Note: the PDK is modified. The flow below ran on IHP SG13G2 with a modified .lib file, in which the cells' delays, pin capacitances and power were randomly rescaled. The results are therefore not those of the original IHP SG13G2. The other PDK files (.lef, .gds, wire RC) are unchanged.

## config.mk

```make
export PLATFORM = ihp-sg13g2
export DESIGN_NAME = div_nbits_seq_flat
export DESIGN_NICKNAME = d
export VERILOG_FILES = /design/src/rtl/div_nbits_seq_if.sv /design/src/rtl/div_nbits_seq.sv /design/src/flat_wrapper.sv
export SDC_FILE = /design/constraint.sdc
export NUM_CORES = 1
export LEC_CHECK = 0
export BUFFER_PORTS_ARGS = -buffer_cell sg13g2_buf_4
export CAP_MARGIN = 15
export CORE_ASPECT_RATIO = 1.5
export CORE_UTILIZATION = 40
export DETAILED_ROUTE_END_ITERATION = 16
export LIB_FILES = /design/modified/sg13g2_stdcell_typ_1p20V_25C.lib
export PLACE_DENSITY = 0.69
export RECOVER_POWER = 50
export SLEW_MARGIN = 40
export SYNTH_ARGS = -nofsm -noshare
export SYNTH_HDL_FRONTEND = slang
export SYNTH_SLANG_ARGS = --single-unit
```

## constraint.sdc

```tcl
create_clock -name clk_i -period 5.04 [get_ports clk_i]
set_input_delay 0 -clock clk_i [delete_from_list [all_inputs] [get_ports clk_i]]
set_output_delay 0 -clock clk_i [all_outputs]
set_load 0.005 [all_outputs]
```

## src/rtl/div_nbits_seq_if.sv

```systemverilog
// Start/done handshake and operand/result bundle for the sequential divider.
// The requester drives the master side; the divider implements the slave side.
interface div_nbits_seq_if #(
    parameter int width = 8
);
    logic             start_i;
    logic [width-1:0] a_i;
    logic [width-1:0] b_i;
    logic             busy_o;
    logic             done_o;
    logic [width-1:0] q_o;
    logic [width-1:0] r_o;
    logic             dbz_o;

    modport master (
        output start_i, a_i, b_i,
        input  busy_o, done_o, q_o, r_o, dbz_o
    );

    modport slave (
        input  start_i, a_i, b_i,
        output busy_o, done_o, q_o, r_o, dbz_o
    );
endinterface

```

## src/rtl/div_nbits_seq.sv

```systemverilog
// Unsigned restoring divider, one quotient bit per cycle.
// Divide-by-zero skips iteration and reports all-ones quotient with dbz set.
module div_nbits_seq #(
    parameter int width = 8
) (
    input  logic            clk_i,
    input  logic            rst_i,
    div_nbits_seq_if.slave  bus
);
    localparam int CW = $clog2(width);
    localparam logic [CW-1:0] LAST = CW'(width - 1);

    typedef enum logic [1:0] {
        IDLE,
        CALC,
        DONE
    } state_t;

    state_t           state_q;
    logic [width-1:0] dvd_q;
    logic [width-1:0] dvs_q;
    logic [width-1:0] rem_q;
    logic [CW-1:0]    cnt_q;
    logic             busy_q;
    logic             done_q;
    logic             dbz_q;
    logic [width-1:0] q_q;
    logic [width-1:0] r_q;

    logic [width:0]   shl;
    logic [width:0]   diff;
    logic             qbit;
    logic [width-1:0] rem_d;
    logic [width-1:0] dvd_d;

    // Remainder stays below the divisor, so width bits hold it between steps.
    always_comb begin
        shl   = {rem_q, dvd_q[width-1]};
        diff  = shl - {1'b0, dvs_q};
        qbit  = ~diff[width];
        rem_d = qbit ? diff[width-1:0] : shl[width-1:0];
        dvd_d = {dvd_q[width-2:0], qbit};
    end

    always_ff @(posedge clk_i or posedge rst_i) begin
        if (rst_i) begin
            state_q <= IDLE;
            dvd_q   <= '0;
            dvs_q   <= '0;
            rem_q   <= '0;
            cnt_q   <= '0;
            busy_q  <= 1'b0;
            done_q  <= 1'b0;
            dbz_q   <= 1'b0;
            q_q     <= '0;
            r_q     <= '0;
        end else begin
            done_q <= 1'b0;
            unique case (state_q)
                IDLE, DONE: begin
                    if (bus.start_i) begin
                        dvd_q <= bus.a_i;
                        dvs_q <= bus.b_i;
                        rem_q <= '0;
                        cnt_q <= '0;
                        if (bus.b_i == '0) begin
                            state_q <= DONE;
                            done_q  <= 1'b1;
                            q_q     <= '1;
                            r_q     <= bus.a_i;
                            dbz_q   <= 1'b1;
                        end else begin
                            state_q <= CALC;
                            busy_q  <= 1'b1;
                        end
                    end else begin
                        state_q <= IDLE;
                    end
                end
                CALC: begin
                    rem_q <= rem_d;
                    dvd_q <= dvd_d;
                    cnt_q <= cnt_q + 1'b1;
                    if (cnt_q == LAST) begin
                        state_q <= DONE;
                        busy_q  <= 1'b0;
                        done_q  <= 1'b1;
                        q_q     <= dvd_d;
                        r_q     <= rem_d;
                        dbz_q   <= 1'b0;
                    end
                end
                default: begin
                    state_q <= IDLE;
                end
            endcase
        end
    end

    assign bus.busy_o = busy_q;
    assign bus.done_o = done_q;
    assign bus.q_o    = q_q;
    assign bus.r_o    = r_q;
    assign bus.dbz_o  = dbz_q;
endmodule

```

## src/flat_wrapper.sv

```systemverilog
// flat-port wrapper written by rule: the top's interface ports become plain ports
module div_nbits_seq_flat 
#(
    parameter int width = 8
)
  (clk_i, rst_i, bus_start_i, bus_a_i, bus_b_i, bus_busy_o, bus_done_o, bus_q_o, bus_r_o, bus_dbz_o);
  div_nbits_seq_if #(.width(width)) bus_i ();
  input  logic clk_i;
  input  logic rst_i;
  input wire logic [$bits(bus_i.start_i)-1:0] bus_start_i;
  input wire logic [$bits(bus_i.a_i)-1:0] bus_a_i;
  input wire logic [$bits(bus_i.b_i)-1:0] bus_b_i;
  output wire logic [$bits(bus_i.busy_o)-1:0] bus_busy_o;
  output wire logic [$bits(bus_i.done_o)-1:0] bus_done_o;
  output wire logic [$bits(bus_i.q_o)-1:0] bus_q_o;
  output wire logic [$bits(bus_i.r_o)-1:0] bus_r_o;
  output wire logic [$bits(bus_i.dbz_o)-1:0] bus_dbz_o;
  assign bus_i.start_i = bus_start_i;
  assign bus_i.a_i = bus_a_i;
  assign bus_i.b_i = bus_b_i;
  assign bus_busy_o = bus_i.busy_o;
  assign bus_done_o = bus_i.done_o;
  assign bus_q_o = bus_i.q_o;
  assign bus_r_o = bus_i.r_o;
  assign bus_dbz_o = bus_i.dbz_o;
  div_nbits_seq #(.width(width)) u_core (.clk_i(clk_i), .rst_i(rst_i), .bus(bus_i));
endmodule
```

## ihp-sg13g2_excerpts/config.mk

```make
# From ihp-sg13g2/config.mk (excerpt)
# A value set with ?= is a default, which the design's own settings replace.
export DONT_USE_CELLS += \
sg13g2_lgcp_1 \
sg13g2_sighold \
sg13g2_slgcp_1 \
sg13g2_dfrbp_2
export IO_PLACER_V ?= Metal2
export IO_PLACER_H ?= Metal3
export MIN_ROUTING_LAYER    ?= Metal2
export MAX_ROUTING_LAYER    ?= Metal5
```

## ihp-sg13g2_excerpts/tech.lef

```lef
# From ihp-sg13g2/lef/sg13g2_tech.lef (excerpt)
LAYER Metal2
  TYPE ROUTING ;
  DIRECTION VERTICAL ;
  PITCH 0.48 ;
  WIDTH 0.20 ;
END Metal2
LAYER Metal3
  TYPE ROUTING ;
  DIRECTION HORIZONTAL ;
  PITCH 0.42 ;
  WIDTH 0.20 ;
END Metal3
LAYER Metal4
  TYPE ROUTING ;
  DIRECTION VERTICAL ;
  PITCH 0.48 ;
  WIDTH 0.20 ;
END Metal4
LAYER Metal5
  TYPE ROUTING ;
  DIRECTION HORIZONTAL ;
  PITCH 0.42 ;
  WIDTH 0.20 ;
END Metal5
# From ihp-sg13g2/lef/sg13g2_stdcell.lef (excerpt)
SITE CoreSite
  CLASS CORE ;
  SIZE 0.48 BY 3.78 ;
END CoreSite
```

## ihp-sg13g2_excerpts/setRC.tcl

```tcl
# From ihp-sg13g2/setRC.tcl (excerpt)
# Resistance in kohm and capacitance in pF, per um of wire. Final timing uses extracted values instead.
set_layer_rc -layer Metal2 -resistance 2.53519E-03 -capacitance 1.69121E-04
set_layer_rc -layer Metal3 -resistance 1.54329E-03 -capacitance 1.82832E-04
set_layer_rc -layer Metal4 -resistance 6.31424E-04 -capacitance 1.66454E-04
set_layer_rc -layer Metal5 -resistance 6.84051E-04 -capacitance 8.57431E-05
set_wire_rc -signal -resistance 2.07259E-03 -capacitance 1.73072E-04
set_wire_rc -clock -resistance 2.48603E-03 -capacitance 1.44812E-04
```

## ihp-sg13g2_excerpts/modified/cells.lib

```liberty
/* modified .lib: these are not the original PDK's values */
/* Excerpt of the modified library that the flow read. Cells: for some kinds of gate, the type with
   the most total area after synthesis (run 1). Some cells of the worst setup path after synthesis
   (run 1) are included. Delay tables are given for some arcs of that path, cut to the rows and
   columns near its slews and loads. Where several tables fit an arc's edges, the slowest sets its
   delay; tables that set no delay on this path are left out. The other tables are samples, cut to
   their first index points. Everything else is left out. */
/* /design/modified/sg13g2_stdcell_typ_1p20V_25C.lib (modified) */
library (sg13g2_stdcell_typ_1p20V_25C) {
  delay_model : table_lookup;
  capacitive_load_unit (1,pf);
  leakage_power_unit : "1pW";
  time_unit : "1ns";
  voltage_unit : "1V";
  nom_voltage : 1.2;
  power_lut_template (POWER_7x7ds1) {
    variable_1 : input_transition_time;
    variable_2 : total_output_net_capacitance;
  }
  lu_table_template (TIMING_DELAY_7x7ds1) {
    variable_1 : input_net_transition;
    variable_2 : total_output_net_capacitance;
  }
  power_lut_template (passive_POWER_7x1ds1) {
    variable_1 : input_transition_time;
  }
  cell (sg13g2_a21oi_1) {
    area : 9.072;
    cell_leakage_power : 121.346;
    pin (Y) {
      direction : "output";
      function : "!((A1*A2)+B1)";
      internal_power () {
        related_pin : "B1";
        rise_power (POWER_7x7ds1) {
          index_1 ("0.0186, 0.0966");
          index_2 ("0.001, 0.0234, 0.039");
          values ( \
            "0.00196225, 0.00235377, 0.00231765", \
            "0.00191024, 0.00213601, 0.00217803" \
          );
        }
      }
    }
    pin (A1) {
      direction : "input";
      capacitance : 0.00244128;
    }
    pin (A2) {
      direction : "input";
      capacitance : 0.00247009;
    }
    pin (B1) {
      direction : "input";
      capacitance : 0.00233141;
    }
  }
  cell (sg13g2_a22oi_1) {
    area : 10.8486;
    pin (Y) {
      direction : "output";
      function : "!((A1*A2)+(B1*B2))";
      timing () {
        related_pin : "A2";
        timing_sense : negative_unate;
        timing_type : combinational;
        when : "(A1 * B1)";
        cell_fall (TIMING_DELAY_7x7ds1) {
          index_1 ("0.174, 0.3294");
          index_2 ("0.001, 0.0234");
          values ( \
            "0.0782963, 0.168542", \
            "0.101481, 0.21121" \
          );
        }
      }
    }
    pin (A1) {
      direction : "input";
      capacitance : 0.00251392;
    }
    pin (A2) {
      direction : "input";
      capacitance : 0.00250751;
    }
    pin (B1) {
      direction : "input";
      capacitance : 0.00246067;
    }
    pin (B2) {
      direction : "input";
      capacitance : 0.00244247;
    }
  }
  cell (sg13g2_and3_1) {
    area : 12.7008;
    cell_leakage_power : 143.729;
    pin (X) {
      direction : "output";
      function : "(A*B*C)";
      timing () {
        related_pin : "A";
        timing_sense : positive_unate;
        timing_type : combinational;
        cell_rise (TIMING_DELAY_7x7ds1) {
          index_1 ("0.0186, 0.0966");
          index_2 ("0.001, 0.0234, 0.039");
          values ( \
            "0.10788, 0.19861, 0.251365", \
            "0.14604, 0.237382, 0.290483" \
          );
        }
      }
    }
    pin (A) {
      direction : "input";
      capacitance : 0.00207929;
    }
    pin (B) {
      direction : "input";
      capacitance : 0.00206182;
    }
    pin (C) {
      direction : "input";
      capacitance : 0.00206843;
    }
  }
  cell (sg13g2_buf_1) {
    area : 7.2576;
    cell_leakage_power : 167.682;
    pin (X) {
      direction : "output";
      function : "A";
    }
    pin (A) {
      direction : "input";
      capacitance : 0.00153911;
    }
  }
  cell (sg13g2_buf_4) {
    area : 14.5152;
    pin (X) {
      direction : "output";
      function : "A";
      timing () {
        related_pin : "A";
        timing_sense : positive_unate;
        timing_type : combinational;
        cell_fall (TIMING_DELAY_7x7ds1) {
          index_1 ("0.0186, 0.0966");
          index_2 ("0.001, 0.0936, 0.156");
          values ( \
            "0.0892958, 0.181104, 0.231744", \
            "0.142778, 0.236029, 0.286894" \
          );
        }
      }
    }
    pin (A) {
      direction : "input";
      capacitance : 0.00251746;
    }
  }
  cell (sg13g2_dfrbpq_1) {
    area : 48.9888;
    cell_leakage_power : 627.935;
    pin (Q) {
      direction : "output";
      function : "IQ";
      timing () {
        related_pin : "CLK";
        timing_sense : non_unate;
        timing_type : rising_edge;
        cell_fall (TIMING_DELAY_7x7ds1) {
          index_1 ("0.0186, 0.0966");
          index_2 ("0.001, 0.0234, 0.039");
          values ( \
            "0.217542, 0.294856, 0.343661", \
            "0.270571, 0.348063, 0.39706" \
          );
        }
      }
    }
    pin (CLK) {
      direction : "input";
      capacitance : 0.00254811;
      internal_power () {
        rise_power (passive_POWER_7x1ds1) {
          index_1 ("0.0186, 0.0966, 0.174");
          values ( \
            "0.0148027, 0.0142851, 0.0143204" \
          );
        }
      }
    }
    pin (D) {
      direction : "input";
      capacitance : 0.00130605;
    }
    pin (RESET_B) {
      direction : "input";
      capacitance : 0.00467973;
    }
    ff (IQ,IQN) {
      clear : "RESET_B'";
      clocked_on : "CLK";
      next_state : "D";
    }
  }
  cell (sg13g2_inv_1) {
    area : 5.4432;
    cell_leakage_power : 73.7137;
    pin (Y) {
      direction : "output";
      function : "!(A)";
      timing () {
        related_pin : "A";
        timing_sense : negative_unate;
        timing_type : combinational;
        cell_rise (TIMING_DELAY_7x7ds1) {
          index_1 ("0.0186, 0.0966, 0.174");
          index_2 ("0.001, 0.0234, 0.039");
          values ( \
            "0.0281736, 0.116309, 0.175548", \
            "0.0545718, 0.174509, 0.236109", \
            "0.0677592, 0.220611, 0.289395" \
          );
        }
      }
    }
    pin (A) {
      direction : "input";
      capacitance : 0.00220794;
    }
  }
  cell (sg13g2_mux2_1) {
    area : 18.144;
    cell_leakage_power : 369.509;
    pin (X) {
      direction : "output";
      function : "(!S*A0)+(S*A1)";
      timing () {
        related_pin : "A0";
        timing_sense : positive_unate;
        timing_type : combinational;
        cell_rise (TIMING_DELAY_7x7ds1) {
          index_1 ("0.0186, 0.0966, 0.174");
          index_2 ("0.001, 0.0234, 0.039");
          values ( \
            "0.0956479, 0.181146, 0.234887", \
            "0.138643, 0.224544, 0.278402", \
            "0.167901, 0.254883, 0.308914" \
          );
        }
      }
    }
    pin (A0) {
      direction : "input";
      capacitance : 0.00239127;
    }
    pin (A1) {
      direction : "input";
      capacitance : 0.00248076;
    }
    pin (S) {
      direction : "input";
      capacitance : 0.00434327;
    }
  }
  cell (sg13g2_nand3_1) {
    area : 9.072;
    cell_leakage_power : 115.084;
    pin (Y) {
      direction : "output";
      function : "!(A*B*C)";
    }
    pin (A) {
      direction : "input";
      capacitance : 0.00198704;
    }
    pin (B) {
      direction : "input";
      capacitance : 0.00207655;
    }
    pin (C) {
      direction : "input";
      capacitance : 0.00205563;
    }
  }
  cell (sg13g2_nand4_1) {
    area : 10.8864;
    pin (Y) {
      direction : "output";
      function : "!(A*B*C*D)";
      timing () {
        related_pin : "B";
        timing_sense : negative_unate;
        timing_type : combinational;
        cell_rise (TIMING_DELAY_7x7ds1) {
          index_1 ("0.0186, 0.0966");
          index_2 ("0.001, 0.0234");
          values ( \
            "0.0249947, 0.0757254", \
            "0.0479096, 0.110538" \
          );
        }
      }
    }
    pin (A) {
      direction : "input";
      capacitance : 0.00198101;
    }
    pin (B) {
      direction : "input";
      capacitance : 0.00207713;
    }
    pin (C) {
      direction : "input";
      capacitance : 0.00209006;
    }
    pin (D) {
      direction : "input";
      capacitance : 0.00206954;
    }
  }
  cell (sg13g2_nor2_1) {
    area : 7.2576;
    cell_leakage_power : 89.5574;
    pin (Y) {
      direction : "output";
      function : "!(A+B)";
    }
    pin (A) {
      direction : "input";
      capacitance : 0.00258458;
    }
    pin (B) {
      direction : "input";
      capacitance : 0.0024812;
    }
  }
  cell (sg13g2_nor2b_2) {
    area : 12.7008;
    pin (Y) {
      direction : "output";
      function : "!(A+!B_N)";
      timing () {
        related_pin : "B_N";
        timing_sense : positive_unate;
        timing_type : combinational;
        cell_fall (TIMING_DELAY_7x7ds1) {
          index_1 ("0.0186, 0.0966, 0.174");
          index_2 ("0.001, 0.0468");
          values ( \
            "0.0784556, 0.14535", \
            "0.119661, 0.187731", \
            "0.14726, 0.216894" \
          );
        }
      }
    }
    pin (A) {
      direction : "input";
      capacitance : 0.0048209;
    }
    pin (B_N) {
      direction : "input";
      capacitance : 0.0022784;
    }
  }
  cell (sg13g2_o21ai_1) {
    area : 9.072;
    cell_leakage_power : 188.694;
    pin (Y) {
      direction : "output";
      function : "!((A1+A2)*B1)";
      timing () {
        related_pin : "A1";
        timing_sense : negative_unate;
        timing_type : combinational;
        cell_rise (TIMING_DELAY_7x7ds1) {
          index_1 ("0.0186, 0.0966, 0.174");
          index_2 ("0.001, 0.0234");
          values ( \
            "0.0909044, 0.304133", \
            "0.129674, 0.348204", \
            "0.154882, 0.38592" \
          );
        }
      }
      internal_power () {
        related_pin : "B1";
        rise_power (POWER_7x7ds1) {
          index_1 ("0.0186, 0.0966, 0.174");
          index_2 ("0.001, 0.0234");
          values ( \
            "0.00189875, 0.00247455", \
            "0.0017268, 0.00220992", \
            "0.00189305, 0.00204774" \
          );
        }
      }
    }
    pin (A1) {
      direction : "input";
      capacitance : 0.0032704;
    }
    pin (A2) {
      direction : "input";
      capacitance : 0.00324038;
    }
    pin (B1) {
      direction : "input";
      capacitance : 0.00311334;
    }
  }
  cell (sg13g2_or2_1) {
    area : 9.072;
    cell_leakage_power : 102.257;
    pin (X) {
      direction : "output";
      function : "(A+B)";
    }
    pin (A) {
      direction : "input";
      capacitance : 0.00212313;
    }
    pin (B) {
      direction : "input";
      capacitance : 0.00197552;
    }
  }
  cell (sg13g2_or3_1) {
    area : 12.7008;
    pin (X) {
      direction : "output";
      function : "(A+B+C)";
      timing () {
        related_pin : "A";
        timing_sense : positive_unate;
        timing_type : combinational;
        cell_fall (TIMING_DELAY_7x7ds1) {
          index_1 ("0.0186, 0.0966");
          index_2 ("0.001, 0.0234");
          values ( \
            "0.162217, 0.253649", \
            "0.195167, 0.286788" \
          );
        }
      }
    }
    pin (A) {
      direction : "input";
      capacitance : 0.00223104;
    }
    pin (B) {
      direction : "input";
      capacitance : 0.00217376;
    }
    pin (C) {
      direction : "input";
      capacitance : 0.00206665;
    }
  }
  cell (sg13g2_xnor2_1) {
    area : 14.5152;
    cell_leakage_power : 202.558;
    pin (Y) {
      direction : "output";
      function : "!(A^B)";
      timing () {
        related_pin : "A";
        timing_sense : non_unate;
        timing_type : combinational;
        cell_rise (TIMING_DELAY_7x7ds1) {
          index_1 ("0.0186, 0.0966");
          index_2 ("0.001, 0.0234, 0.039");
          values ( \
            "0.0647314, 0.221834, 0.328853", \
            "0.097506, 0.260114, 0.367566" \
          );
        }
      }
    }
    pin (A) {
      direction : "input";
      capacitance : 0.00399147;
    }
    pin (B) {
      direction : "input";
      capacitance : 0.0036127;
    }
  }
}
```

(results with the modified .lib)
# [Word level (Yosys, flattened, before mapping)]
# Index checks and enable logic that the tools add are counted.
[totals] reg_bits=48 input_bits=19 output_inout_bits=19
[op_classes] addsub=2 n_eq_ne=7 n_mux=30 bitwise=1 reduce_logical=8
[ops] cell="8-bit two-way mux" count=9
[ops] cell="8-bit one-hot mux with 2 select lines" count=4
[ops] cell="9-bit by 8-bit subtractor with 9-bit output" count=1
[ops] cell="8-bit zero test" count=1
[ops] cell="1-bit two-way mux" count=8
[ops] cell="4-bit AND reduction" count=2
[ops] cell="2-bit two-way mux" count=3
[ops] cell="1-bit one-hot mux with 2 select lines" count=3
[ops] cell="3-bit one-hot mux with 2 select lines" count=1
[ops] cell="2-bit by 1-bit inequality test with 1-bit output, second input constant" count=2
[ops] cell="2-bit inequality test, second input constant" count=2
[ops] cell="2-bit one-hot mux with 2 select lines" count=1
[ops] cell="2-bit AND reduction" count=2
[ops] cell="3-bit by 1-bit adder with 3-bit output, second input constant" count=1
[ops] cell="3-bit == test, second input constant" count=1
[ops] cell="3-bit two-way mux" count=1
[ops] cell="2-bit by 1-bit == test with 1-bit output, second input constant" count=1
[ops] cell="2-bit == test, second input constant" count=1
[ops] cell="2-bit zero test" count=1
[ops] cell="2-bit nonzero test" count=1
[ops] cell="2-bit OR reduction" count=1
[ops] cell="1-bit NOT" count=1

# [Longest topological paths before layout]
# Gate-level depths: netlist (run 1).
[logic_depth] depth_word=4 ltp_mapped=9 depth_no_buf=7

# [Worst setup path after synthesis (run 1)]
# Ideal clock, no wire load.
[synth_path] kind="reg-to-reg" start="reg u_core.rem_q[4]" end="reg u_core.rem_q[4]" setup_ps=167 t_arrival_ps=1424 required_ps=4873 setup_slack_ps=3449 path_stages_with_launch=9 period_less_slack_ps=1591 path_cell_list="dfrbpq_1 buf_16 nor2b_2 o21ai_1 a22oi_1 or3_1 buf_4 or4_1 nand4_1"
[synth_between] elab_chain_cells=3
[synth_lines] element="start, declared" line_no="div_nbits_seq.sv:22" source="logic [width-1:0] rem_q;"
[synth_lines] element="start signal, assigned" line_no="div_nbits_seq.sv:81" source="rem_q <= rem_d;"
[synth_lines] element="9-bit by 8-bit subtractor with 9-bit output" line_no="div_nbits_seq.sv:39" source="diff = shl - {1'b0, dvs_q};"
[synth_lines] element="8-bit two-way mux" line_no="div_nbits_seq.sv:41" source="rem_d = qbit ? diff[width-1:0] : shl[width-1:0];"
[synth_lines] element="8-bit one-hot mux with 2 select lines" line_no="div_nbits_seq.sv:59" source="unique case (state_q)"
# Every way passes these cells.
# A chain may end at the register's enable or synchronous reset.

# [Worst setup path in the final report (run 1)]
[layout_path] start="in bus_b_i[7]" end="reg u_core.q_q[3], in the netlist u_core.bus.q_o[3]"
[layout_between] elab_chain_cells=3
[layout_lines] element="start, declared" line_no="flat_wrapper.sv:12" source="input wire logic [$bits(bus_i.b_i)-1:0] bus_b_i;"
[layout_lines] element="8-bit zero test" line_no="div_nbits_seq.sv:66" source="if (bus.b_i == '0) begin"
[layout_lines] element="2-bit by 1-bit inequality test with 1-bit output (no line)"
[layout_lines] element="4-bit AND reduction (no line)"
[layout_lines] element="end signal, assigned" line_no="div_nbits_seq.sv:88" source="q_q <= dvd_d;"
[layout_lines] element="end, declared" line_no="div_nbits_seq.sv:27" source="logic [width-1:0] q_q;"
# Every way passes these cells.

# [The excerpt's cells in the synthesized netlist (run 1)]
[synth_cells_by_type] cell_type="dfrbpq_1" count=48 area_um2=2351.5
[synth_cells_by_type] cell_type="o21ai_1" count=28 area_um2=254.0
[synth_cells_by_type] cell_type="a21oi_1" count=27 area_um2=244.9
[synth_cells_by_type] cell_type="nand3_1" count=25 area_um2=226.8
[synth_cells_by_type] cell_type="nor2_1" count=24 area_um2=174.2
[synth_cells_by_type] cell_type="mux2_1" count=9 area_um2=163.3
[synth_cells_by_type] cell_type="buf_1" count=12 area_um2=87.1
[synth_cells_by_type] cell_type="xnor2_1" count=5 area_um2=72.6
[synth_cells_by_type] cell_type="inv_1" count=13 area_um2=70.8
[synth_cells_by_type] cell_type="buf_4" count=4 area_um2=58.1
[synth_cells_by_type] cell_type="nand4_1" count=5 area_um2=54.4
[synth_cells_by_type] cell_type="a22oi_1" count=4 area_um2=43.4
[synth_cells_by_type] cell_type="and3_1" count=3 area_um2=38.1
[synth_cells_by_type] cell_type="or2_1" count=4 area_um2=36.3
[synth_cells_by_type] cell_type="nor2b_2" count=2 area_um2=25.4
[synth_cells_by_type] cell_type="or3_1" count=2 area_um2=25.4
[synth_cells_by_type] cell_type="types not in the excerpt (21)" count=96 area_um2=1025.1
[synth_cells_by_type] cell_type="all cells" count=311 area_um2=4951.3

# [Worst setup path after synthesis (run 1), arc by arc]
# Ideal clock, no wire load.
[synth_path_start] kind="reg-to-reg" launch_clock_arrival_ns=0.0000
[synth_path_arcs] cell_type="dfrbpq_1" arc="CLK to Q" edge_in_out="rise to fall" in_slew_ns=0.0000 load_pF=0.0114 cell_delay_ns=0.2408 t_out_ns=0.2408
[synth_path_arcs] cell_type="buf_16" arc="A to X" edge_in_out="fall to fall" in_slew_ns=0.0625 load_pF=0.0198 cell_delay_ns=0.1249 t_out_ns=0.3657
[synth_path_arcs] cell_type="nor2b_2" arc="B_N to Y" edge_in_out="fall to fall" in_slew_ns=0.0304 load_pF=0.0093 cell_delay_ns=0.0968 t_out_ns=0.4625
[synth_path_arcs] cell_type="o21ai_1" arc="A1 to Y" edge_in_out="fall to rise" in_slew_ns=0.0449 load_pF=0.0143 cell_delay_ns=0.2321 t_out_ns=0.6945
[synth_path_arcs] cell_type="a22oi_1" arc="A2 to Y" edge_in_out="rise to fall" in_slew_ns=0.2395 load_pF=0.0123 cell_delay_ns=0.1378 t_out_ns=0.8323
[synth_path_arcs] cell_type="or3_1" arc="A to X" edge_in_out="fall to fall" in_slew_ns=0.0952 load_pF=0.0045 cell_delay_ns=0.2088 t_out_ns=1.0412
[synth_path_arcs] cell_type="buf_4" arc="A to X" edge_in_out="fall to fall" in_slew_ns=0.0478 load_pF=0.0217 cell_delay_ns=0.1300 t_out_ns=1.1711
[synth_path_arcs] cell_type="or4_1" arc="C to X" edge_in_out="fall to fall" in_slew_ns=0.0462 load_pF=0.0020 cell_delay_ns=0.2187 t_out_ns=1.3898
[synth_path_arcs] cell_type="nand4_1" arc="B to Y" edge_in_out="fall to rise" in_slew_ns=0.0476 load_pF=0.0013 cell_delay_ns=0.0342 t_out_ns=1.4240
[synth_path_end] t_arrival_ns=1.4240 required_ns=4.8733 setup_slack_ns=3.4492

(results with the modified .lib)
==> results of run 1 <==
==> state kept, by name, indices dropped and copies added, names as in the netlist <==
| name | count |
|---|---|
| u_core.bus.done_o | 1 |
| u_core.bus.q_o | 8 |
| u_core.dvd_q | 8 |
| u_core.cnt_q | 3 |
| u_core.bus.r_o | 8 |
| u_core.rem_q | 8 |
| u_core.dvs_q | 8 |
| u_core.bus.busy_o | 1 |
| u_core.state_q | 2 |
| u_core.bus.dbz_o | 1 |
==> cell families (layout without fill, tap and decap cells) <==
logic type	after synthesis	after routing
AND/OR/NAND/NOR	142	142
XOR/XNOR	6	6
flip-flops	48	48
buffers and inverters	33	106
multiplexers	9	9
AO/OA/AOI/OAI	73	73
==> routing by layer <==
layer,wire length [µm],up-vias
Metal1,-,1281
Metal2,5730,1138
Metal4,494,0
Metal5,0,-
Metal3,3970,72
==> cell type report <==
| class | instances | share of cell area (%) |
|---|---|---|
| clock buffer | 9 | 2.23 |
| inverter | 13 | 1.21 |
| multi-input combinational | 230 | 38.9 |
| sequential | 48 | 40.1 |
| timing repair buffer | 84 | 17.6 |
==> report_power, final <==
part	total [µW]	internal, µW	switching [µW]
logic	774	410	364
registers	1070	999	74.3
clock network	175	101	73.2
total	2020	1510	511
==> through the flow <==
step                cells  instance area [µm²]
floorplan             311                 4950
global placement      358                 5460
detailed placement    358                 5460
CTS                   384                 5870
global route          384                 5870
finish                384                 5870
==> worst min-delay path by stage <==
stage | startpoint | depth (start not counted) | to | slack (ns)
floorplan | bus_b_i[2] | 2 | u_core.dvs_q[2] | 0.12
detailed placement | bus_b_i[6] | 3 | u_core.dvs_q[6] | 0.23
CTS | rst_i | 2 | u_core.bus.busy_o | 0.04
global route | rst_i | 2 | u_core.bus.done_o | 0.23
finish | rst_i | 2 | u_core.bus.dbz_o | 0.24
global placement | bus_b_i[6] | 3 | u_core.dvs_q[6] | 0.22
==> placed cells by master (no fill, tap or decap), types with 2 or more instances in the layout <==
master                Yosys  layout
sg13g2_nand4_1            5       5
sg13g2_or2_1              4       4
sg13g2_and3_1             3       3
sg13g2_nor2_1            24      24
sg13g2_nand2_1           23      23
sg13g2_or4_1              2       2
sg13g2_nor2b_1           10      10
sg13g2_dfrbpq_1          48      48
sg13g2_nor3_1             8       8
sg13g2_or3_1              2       2
sg13g2_nand3_1           25      25
sg13g2_nor4_1             9       9
sg13g2_a21o_1             5       5
sg13g2_dlygate4sd2_1      0      20
sg13g2_dlygate4sd3_1      0      17
sg13g2_a22oi_1            4       4
sg13g2_buf_1             12      30
sg13g2_a221oi_1           8       8
sg13g2_buf_4              4      26
sg13g2_nor2b_2            2       2
sg13g2_inv_1             13      13
sg13g2_mux2_1             9       9
sg13g2_nand2b_1          16      16
sg13g2_a21oi_1           27      27
sg13g2_o21ai_1           28      28
sg13g2_and2_1             2       2
sg13g2_xnor2_1            5       5
==> worst max-delay path, stage by stage <==
cell,delay (ns)
sg13g2_dlygate4sd3_1,0.54
sg13g2_buf_4,0.14
sg13g2_nor4_1,0.44
sg13g2_nand3_1,0.17
sg13g2_nand2_1,0.14
sg13g2_buf_1,0.33
sg13g2_buf_1,0.30
sg13g2_nor2_1,0.07
sg13g2_a21oi_1,0.05
==> summary.md, run 1 <==
| Metric | Value |
|---|---|
| Worst vdd ir | 0.00279 V |
| FILL cells | 695 |
| Number of slew-limit violations in the final report | 0 |
| Minimum setup slack in the final design | 3.02 ns |
| Worst-skew pair later-pin latency | 0.33 ns |
| Setup slack on the worst flop-to-flop path | 3.05 ns |
| Max transition margin | 80.3% |
| Measured slew at the worst slew-check pin | 0.494 ns |
| Leakage | 0.370 µW |
| Metal2 track demand over resource | 20.3% |
| Post-CTS Resized | 0 |
| Crit path required time | 5.21 ns |
| Wire length of the first global-routing pass | 16500 µm |
| Min Hold Slack | 0.239 ns |
| Clock Root Buffer | sg13g2_buf_4 |
| Routed wire length | 10200 µm |
| Sequential Area | 0.00235 mm² |
| Port Buffer Count | 37 |
| Global routing's busiest layer | Metal2 |
| CP Capture Type | flip-flop |
| Reg2reg end | u_core.bus.r_o[4] |
| Crit path to | u_core.bus.q_o[3] |
| Initial antenna violation count | 0 |
| Post-CTS Setup Repair Bufs | 0 |
| Count of max-cap constraint violations | 0 |
| Launching instance or port of the critical path | bus_b_i[7] |
| Total congestion overflow | 0 |
| CTS hold repair buffers | 17 |
| Drc violations | 0 |
| Mux contribution to synthesized area | 3.30% |
| Place WS | 3.12 ns |
| Number of warnings reported in the yosys synthesis log | 1 |
| Maximum clock frequency | 496 MHz |
| Placed wire-length estimate | 7900 µm |
| Fraction of final layout cells sized beyond drive strength 1 | 8.85% |
| Sequential area share after synthesis | 47.5% |
| Average cell area after synthesis | 15.9 µm² |
| Count of inserted antenna diode cells | 0 |
| Maximum level of the CTS H-tree | 3 |
| Via count of the first global-routing pass | 2583 |
| Average wire per cell in the routed design | 26.5 µm |
| Biggest area contributors in the synthesized netlist | sg13g2_dfrbpq_1 (47%), sg13g2_o21ai_1 (5.1%), sg13g2_a21oi_1 (4.9%) |
| Leading cell type by number of instances after synthesis | sg13g2_dfrbpq_1 |
| Share of the synthesized area in the top cell type | 47.5% |
| Count of standard-cell rows | 35 |
| Gate count of the mapped netlist | 311 |
| Crit path time final | 2.02 ns |
| Largest net degree at the start of global routing | 9 |
| Number of vias after detailed routing | 2491 |
| Metal3 track demand over resource | 8.96% |
| Final hold vios | 0 |
| Clock input transition at the sequential cells of the worst setup and hold paths | 0.07 ns |
| Clock Skew | 0.00508 ns |
| Most frequently used flop master after synthesis | sg13g2_dfrbpq_1 |
| Final standard cell utilization of the core | 49.1% |
| Final worst path period share | 40.0% |
| Number of detailed-route iterations in the first pass | 4 |
| Fraction of Metal4 tracks used by global routing | 0.335% |
| Placer's final routability congestion estimate | 0.495 |
| Class of the worst hold path | input port to async pin |
| Parity-gate share of the synthesized area counting xor and xnor cells | 1.76% |
| List of most frequent post-synthesis cells | sg13g2_dfrbpq_1 (48), sg13g2_o21ai_1 (28), sg13g2_a21oi_1 (27) |
| Critical path class | input port to flip-flop |
| Initial drt markers | 154 |
| Simple-Gate Fraction of Synth Area | 26.2% |
| Post-synthesis sequential element count | 48 |
| Sinks on the clock net | 48 |
| Cell taking the most area after synthesis | sg13g2_dfrbpq_1 |
| Synthesized area | 0.00495 mm² |
| Critical path startpoint category | input port |
| Number of unique standard cell types used by synthesis | 37 |
| Run status | finished clean |
| Total routing usage reported by global routing | 7.00% |
| Area taken by multi-input logic gates | 0.00228 mm² |
| Synth-to-layout area growth | 18.5% |
| Net count of the mapped netlist | 330 |
| Die outline height | 171 µm |
| Final net count | 405 |
| Die extent in x | 126 µm |
| Largest fanout on the critical path | 8 |
| Number of max-fanout violations in the final report | 0 |
| Core box area | 0.0119 mm² |
| Setup repair after global routing missed its margin | false |
| Ports | 38 |
| Worst reg-to-reg path cell count | 8 |
| Via density per instance | 6.49 |
| Maximum clock insertion buffer count | 2 |
| Fin Setup TNS | 0 ns |
| Starting density of the core | 41.5% |
| Number of antenna-violating nets in the routed design | 0 |
| Dominant combinational cell family by area after synthesis | simple AND/OR/NAND/NOR gates |
| Number of CTS-inserted buffers | 9 |
| TritonCTS clock tree | built |
| Worst path arrival time | 2.18 ns |
| Area fraction in compound gates after synthesis | 14.9% |
| Count of final setup violators | 0 |
| Final total power | 2020 µW |
| Power per Cell Area | 345 mW/mm² |
| Full die area | 0.0216 mm² |
| Taps Inserted | 0 |
| Launch instance of the worst register-to-register path | u_core.dvs_q[4] |
No activity file was read; power rests on OpenSTA's default activity.
==> inputs of run 2 (changes only) <==
- ABC_AREA: not set -> 1
- PLACE_DENSITY: 0.69 -> 0.73
- clock period: 5.04 -> 1.7 ns (I/O delays scaled with it)
(results with the modified .lib)
==> summary.md, run 2 <==
| Metric | Value |
|---|---|
| Run status | finished clean |
| Total congestion overflow | 0 |
| Initial antenna violation count | 0 |
| Drc violations | 0 |
| Maximum clock frequency | 685 MHz |
| Metal3 track demand over resource | 9.00% |
| Number of antenna-violating nets in the routed design | 0 |
| Number of slew-limit violations in the final report | 0 |
| Die extent in x | 120 µm |
| Number of cells on the critical path | 23 |
| Count of inserted antenna diode cells | 0 |
| CTS hold repair buffers | 16 |
| Critical path class | flip-flop to flip-flop |
| Post-CTS Setup Repair Bufs | 0 |
| Routed wire length on Metal4 | 78 µm |
| FILL cells | 618 |
| Fraction of final layout cells sized beyond drive strength 1 | 21.9% |
| Worst path arrival time | 1.62 ns |
| Critical path startpoint category | flip-flop |
| Placer's final routability congestion estimate | 0.489 |
| Length of routed wiring on Metal2 | 4740 µm |
| Fraction of Metal4 tracks used by global routing | 0% |
| Cell taking the most area after synthesis | sg13g2_dfrbpq_1 |
| Crit path to | u_core.bus.r_o[3] |
| Post-synthesis sequential element count | 48 |
| Starting density of the core | 41.3% |
| Highest-count cells in the layout ignoring fill and taps | sg13g2_nand2_1 (48), sg13g2_dfrbpq_1 (48), sg13g2_buf_4 (36) |
| Sinks on the clock net | 48 |
| Count of max-cap constraint violations | 0 |
| Critical path, cell by cell | inv_4 > nand2_2 > a21oi_2 > inv_2 > nand2_2 > nand2_2 > nand2_2 > nand2_2 > nand2_2 > nand2_2 > nand2_2 > nand2_2 > nand2_2 > nand2_2 > nand2_2 > nand2_2 > nand2_2 > nand2_2 > nor2_2 > nand2_2 > nand2_1 > nand2_1 > nand2_1 |
| Slowest-stage cell, CP | sg13g2_dfrbpq_1 |
| Count of standard-cell rows | 33 |
| Worst-skew pair later-pin latency | 0.32 ns |
| Metal2 track demand over resource | 16.2% |
| Measured slew at the worst slew-check pin | 0.341 ns |
| Die outline height | 163 µm |
| Clock input transition at the sequential cells of the worst setup and hold paths | 0.06 ns |
| Number of warnings reported in the yosys synthesis log | 1 |
| Setup repair after global routing missed its margin | false |
| Power per Cell Area | 1060 mW/mm² |
| Launch instance of the worst register-to-register path | u_core.rem_q[0] |
| Non-filler instance count after layout | 333 |
| List of most frequent post-synthesis cells | sg13g2_dfrbpq_1 (48), sg13g2_nand2_1 (48), sg13g2_nand2_2 (23) |
| Number of unique standard cell types used by synthesis | 25 |
| Largest delay contributor family on the critical path | simple AND/OR/NAND/NOR gates |
| Average cell area after synthesis | 17.0 µm² |
| Global routing's busiest layer | Metal2 |
| Biggest area contributors in the synthesized netlist | sg13g2_dfrbpq_1 (54%), sg13g2_nand2_1 (8.0%), sg13g2_nand2_2 (5.7%) |
| Count of final setup violators | 0 |
| Max transition margin | 86.4% |
| Area taken by multi-input logic gates | 0.00182 mm² |
| Sequential Area | 0.00235 mm² |
| Synth-to-layout area growth | 23.2% |
| Worst vdd ir | 0.00736 V |
| Via density per instance | 5.73 |
| Total instance count after detailed placement | 308 |
| Reg2reg end | u_core.bus.r_o[3] |
| Total routing usage reported by global routing | 6.11% |
| Taps Inserted | 0 |
| Most frequently used flop master after synthesis | sg13g2_dfrbpq_1 |
| Ports | 38 |
| Crit path required time | 1.86 ns |
| Full die area | 0.0197 mm² |
| Average wire per cell in the routed design | 24.1 µm |
| Number of max-fanout violations in the final report | 0 |
| TritonCTS clock tree | built |
| Worst reg-to-reg path cell count | 23 |
| Initial drt markers | 110 |
| Peak per-stage delay on the critical path | 0.31 ns |
| Crit path time final | 1.46 ns |
| CP Capture Type | flip-flop |
| Min Hold Slack | 0.142 ns |
| Final total power | 5740 µW |
| Via count of the first global-routing pass | 2088 |
| Core box area | 0.0106 mm² |
| Sequential area share after synthesis | 53.7% |
| Final worst path period share | 85.8% |
| Fin Setup TNS | 0 ns |
| Largest fanout on the critical path | 7 |
| Crit path buf inv count | 2 |
| Number of detailed-route iterations in the first pass | 4 |
| Class of the worst hold path | input port to flip-flop |
| Largest net degree at the start of global routing | 9 |
| Leakage | 0.328 µW |
| Detailed-routed wire length on Metal3 | 3230 µm |
| Cell with the most instances on the worst path | sg13g2_nand2_2 |
| Post-CTS Resized | 0 |
| Synthesized area | 0.00438 mm² |
| Launching instance or port of the critical path | u_core.rem_q[0] |
| Net count of the mapped netlist | 277 |
| Setup slack on the worst flop-to-flop path | 0.24 ns |
| Placed wire-length estimate | 6300 µm |
| Maximum level of the CTS H-tree | 3 |
| Share of the synthesized area in the top cell type | 53.7% |
| Final net count | 354 |
| Clock Skew | 0.00837 ns |
| Maximum clock insertion buffer count | 2 |
| Routed wire length | 8040 µm |
| Number of vias after detailed routing | 1907 |
| Gate count of the mapped netlist | 258 |
| Wire length of the first global-routing pass | 13200 µm |
| Number of CTS-inserted buffers | 9 |
| Port Buffer Count | 37 |
| Final hold vios | 0 |
| Clock Root Buffer | sg13g2_buf_4 |
[run 2: routing by layer]
| metal | up-vias | part of all wire [%] |
|---|---|---|
| Metal1 | 1046 | - |
| Metal2 | 846 | 59 |
| Metal3 | 15 | 40 |
| Metal4 | 0 | 0.97 |
| Metal5 | - | 0 |
[run 2: how the worst min path moves through the flow]
stage,cells past startpoint,to,from
after detailed placement,3,u_core.bus.r_o[3],bus_a_i[3]
final,5,u_core.state_q[0],bus_start_i
after CTS,2,u_core.dvs_q[1],rst_i
after floorplan,2,u_core.dvd_q[0],bus_a_i[0]
after global placement,3,u_core.bus.r_o[3],bus_a_i[3]
after global routing,5,u_core.state_q[0],bus_start_i
[run 2: cell families (layout without fill, tap and decap cells)]
group / count (synthesis) / count (layout) / share of synthesized area (%)
simple gates: 111 / 111 / 22.5
mux: 9 / 9 / 3.73
compound gates: 48 / 48 / 11.3
flops: 48 / 48 / 53.7
buf+inv: 30 / 105 / 4.76
xor+xnor: 12 / 12 / 3.98
[run 2: layout make-up]
class	instances	share of cell area [%]
Sequential cell	48	43.6
Multi-Input combinational cell	180	33.7
Timing Repair Buffer	73	17.5
Inverter	23	2.76
Clock buffer	9	2.42
[run 2: worst min-delay path, delay by kind of cell]
family / cells / cell delay (ns)
buffers and inverters: 2 / 0.25
AND/OR/NAND/NOR: 3 / 0.17
[run 2: stage by stage]
stage | utilization, % | worst slack, ns | instance area [µm²]
floorplan | - | 0.259 | 4380
global placement | 47.3 | 0.280 | 5010
detailed placement | 47.3 | 0.257 | 5010
CTS | 51.0 | 0.227 | 5400
global route | 50.9 | 0.0889 | 5400
finish | 50.9 | 0.241 | 5400
[run 2: where the power goes]
group          switching [µW]  total, µW  internal (µW)
clock network             215        515            300
logic                     892       1980           1090
registers                 200       3240           3040
total                    1310       5740           4430
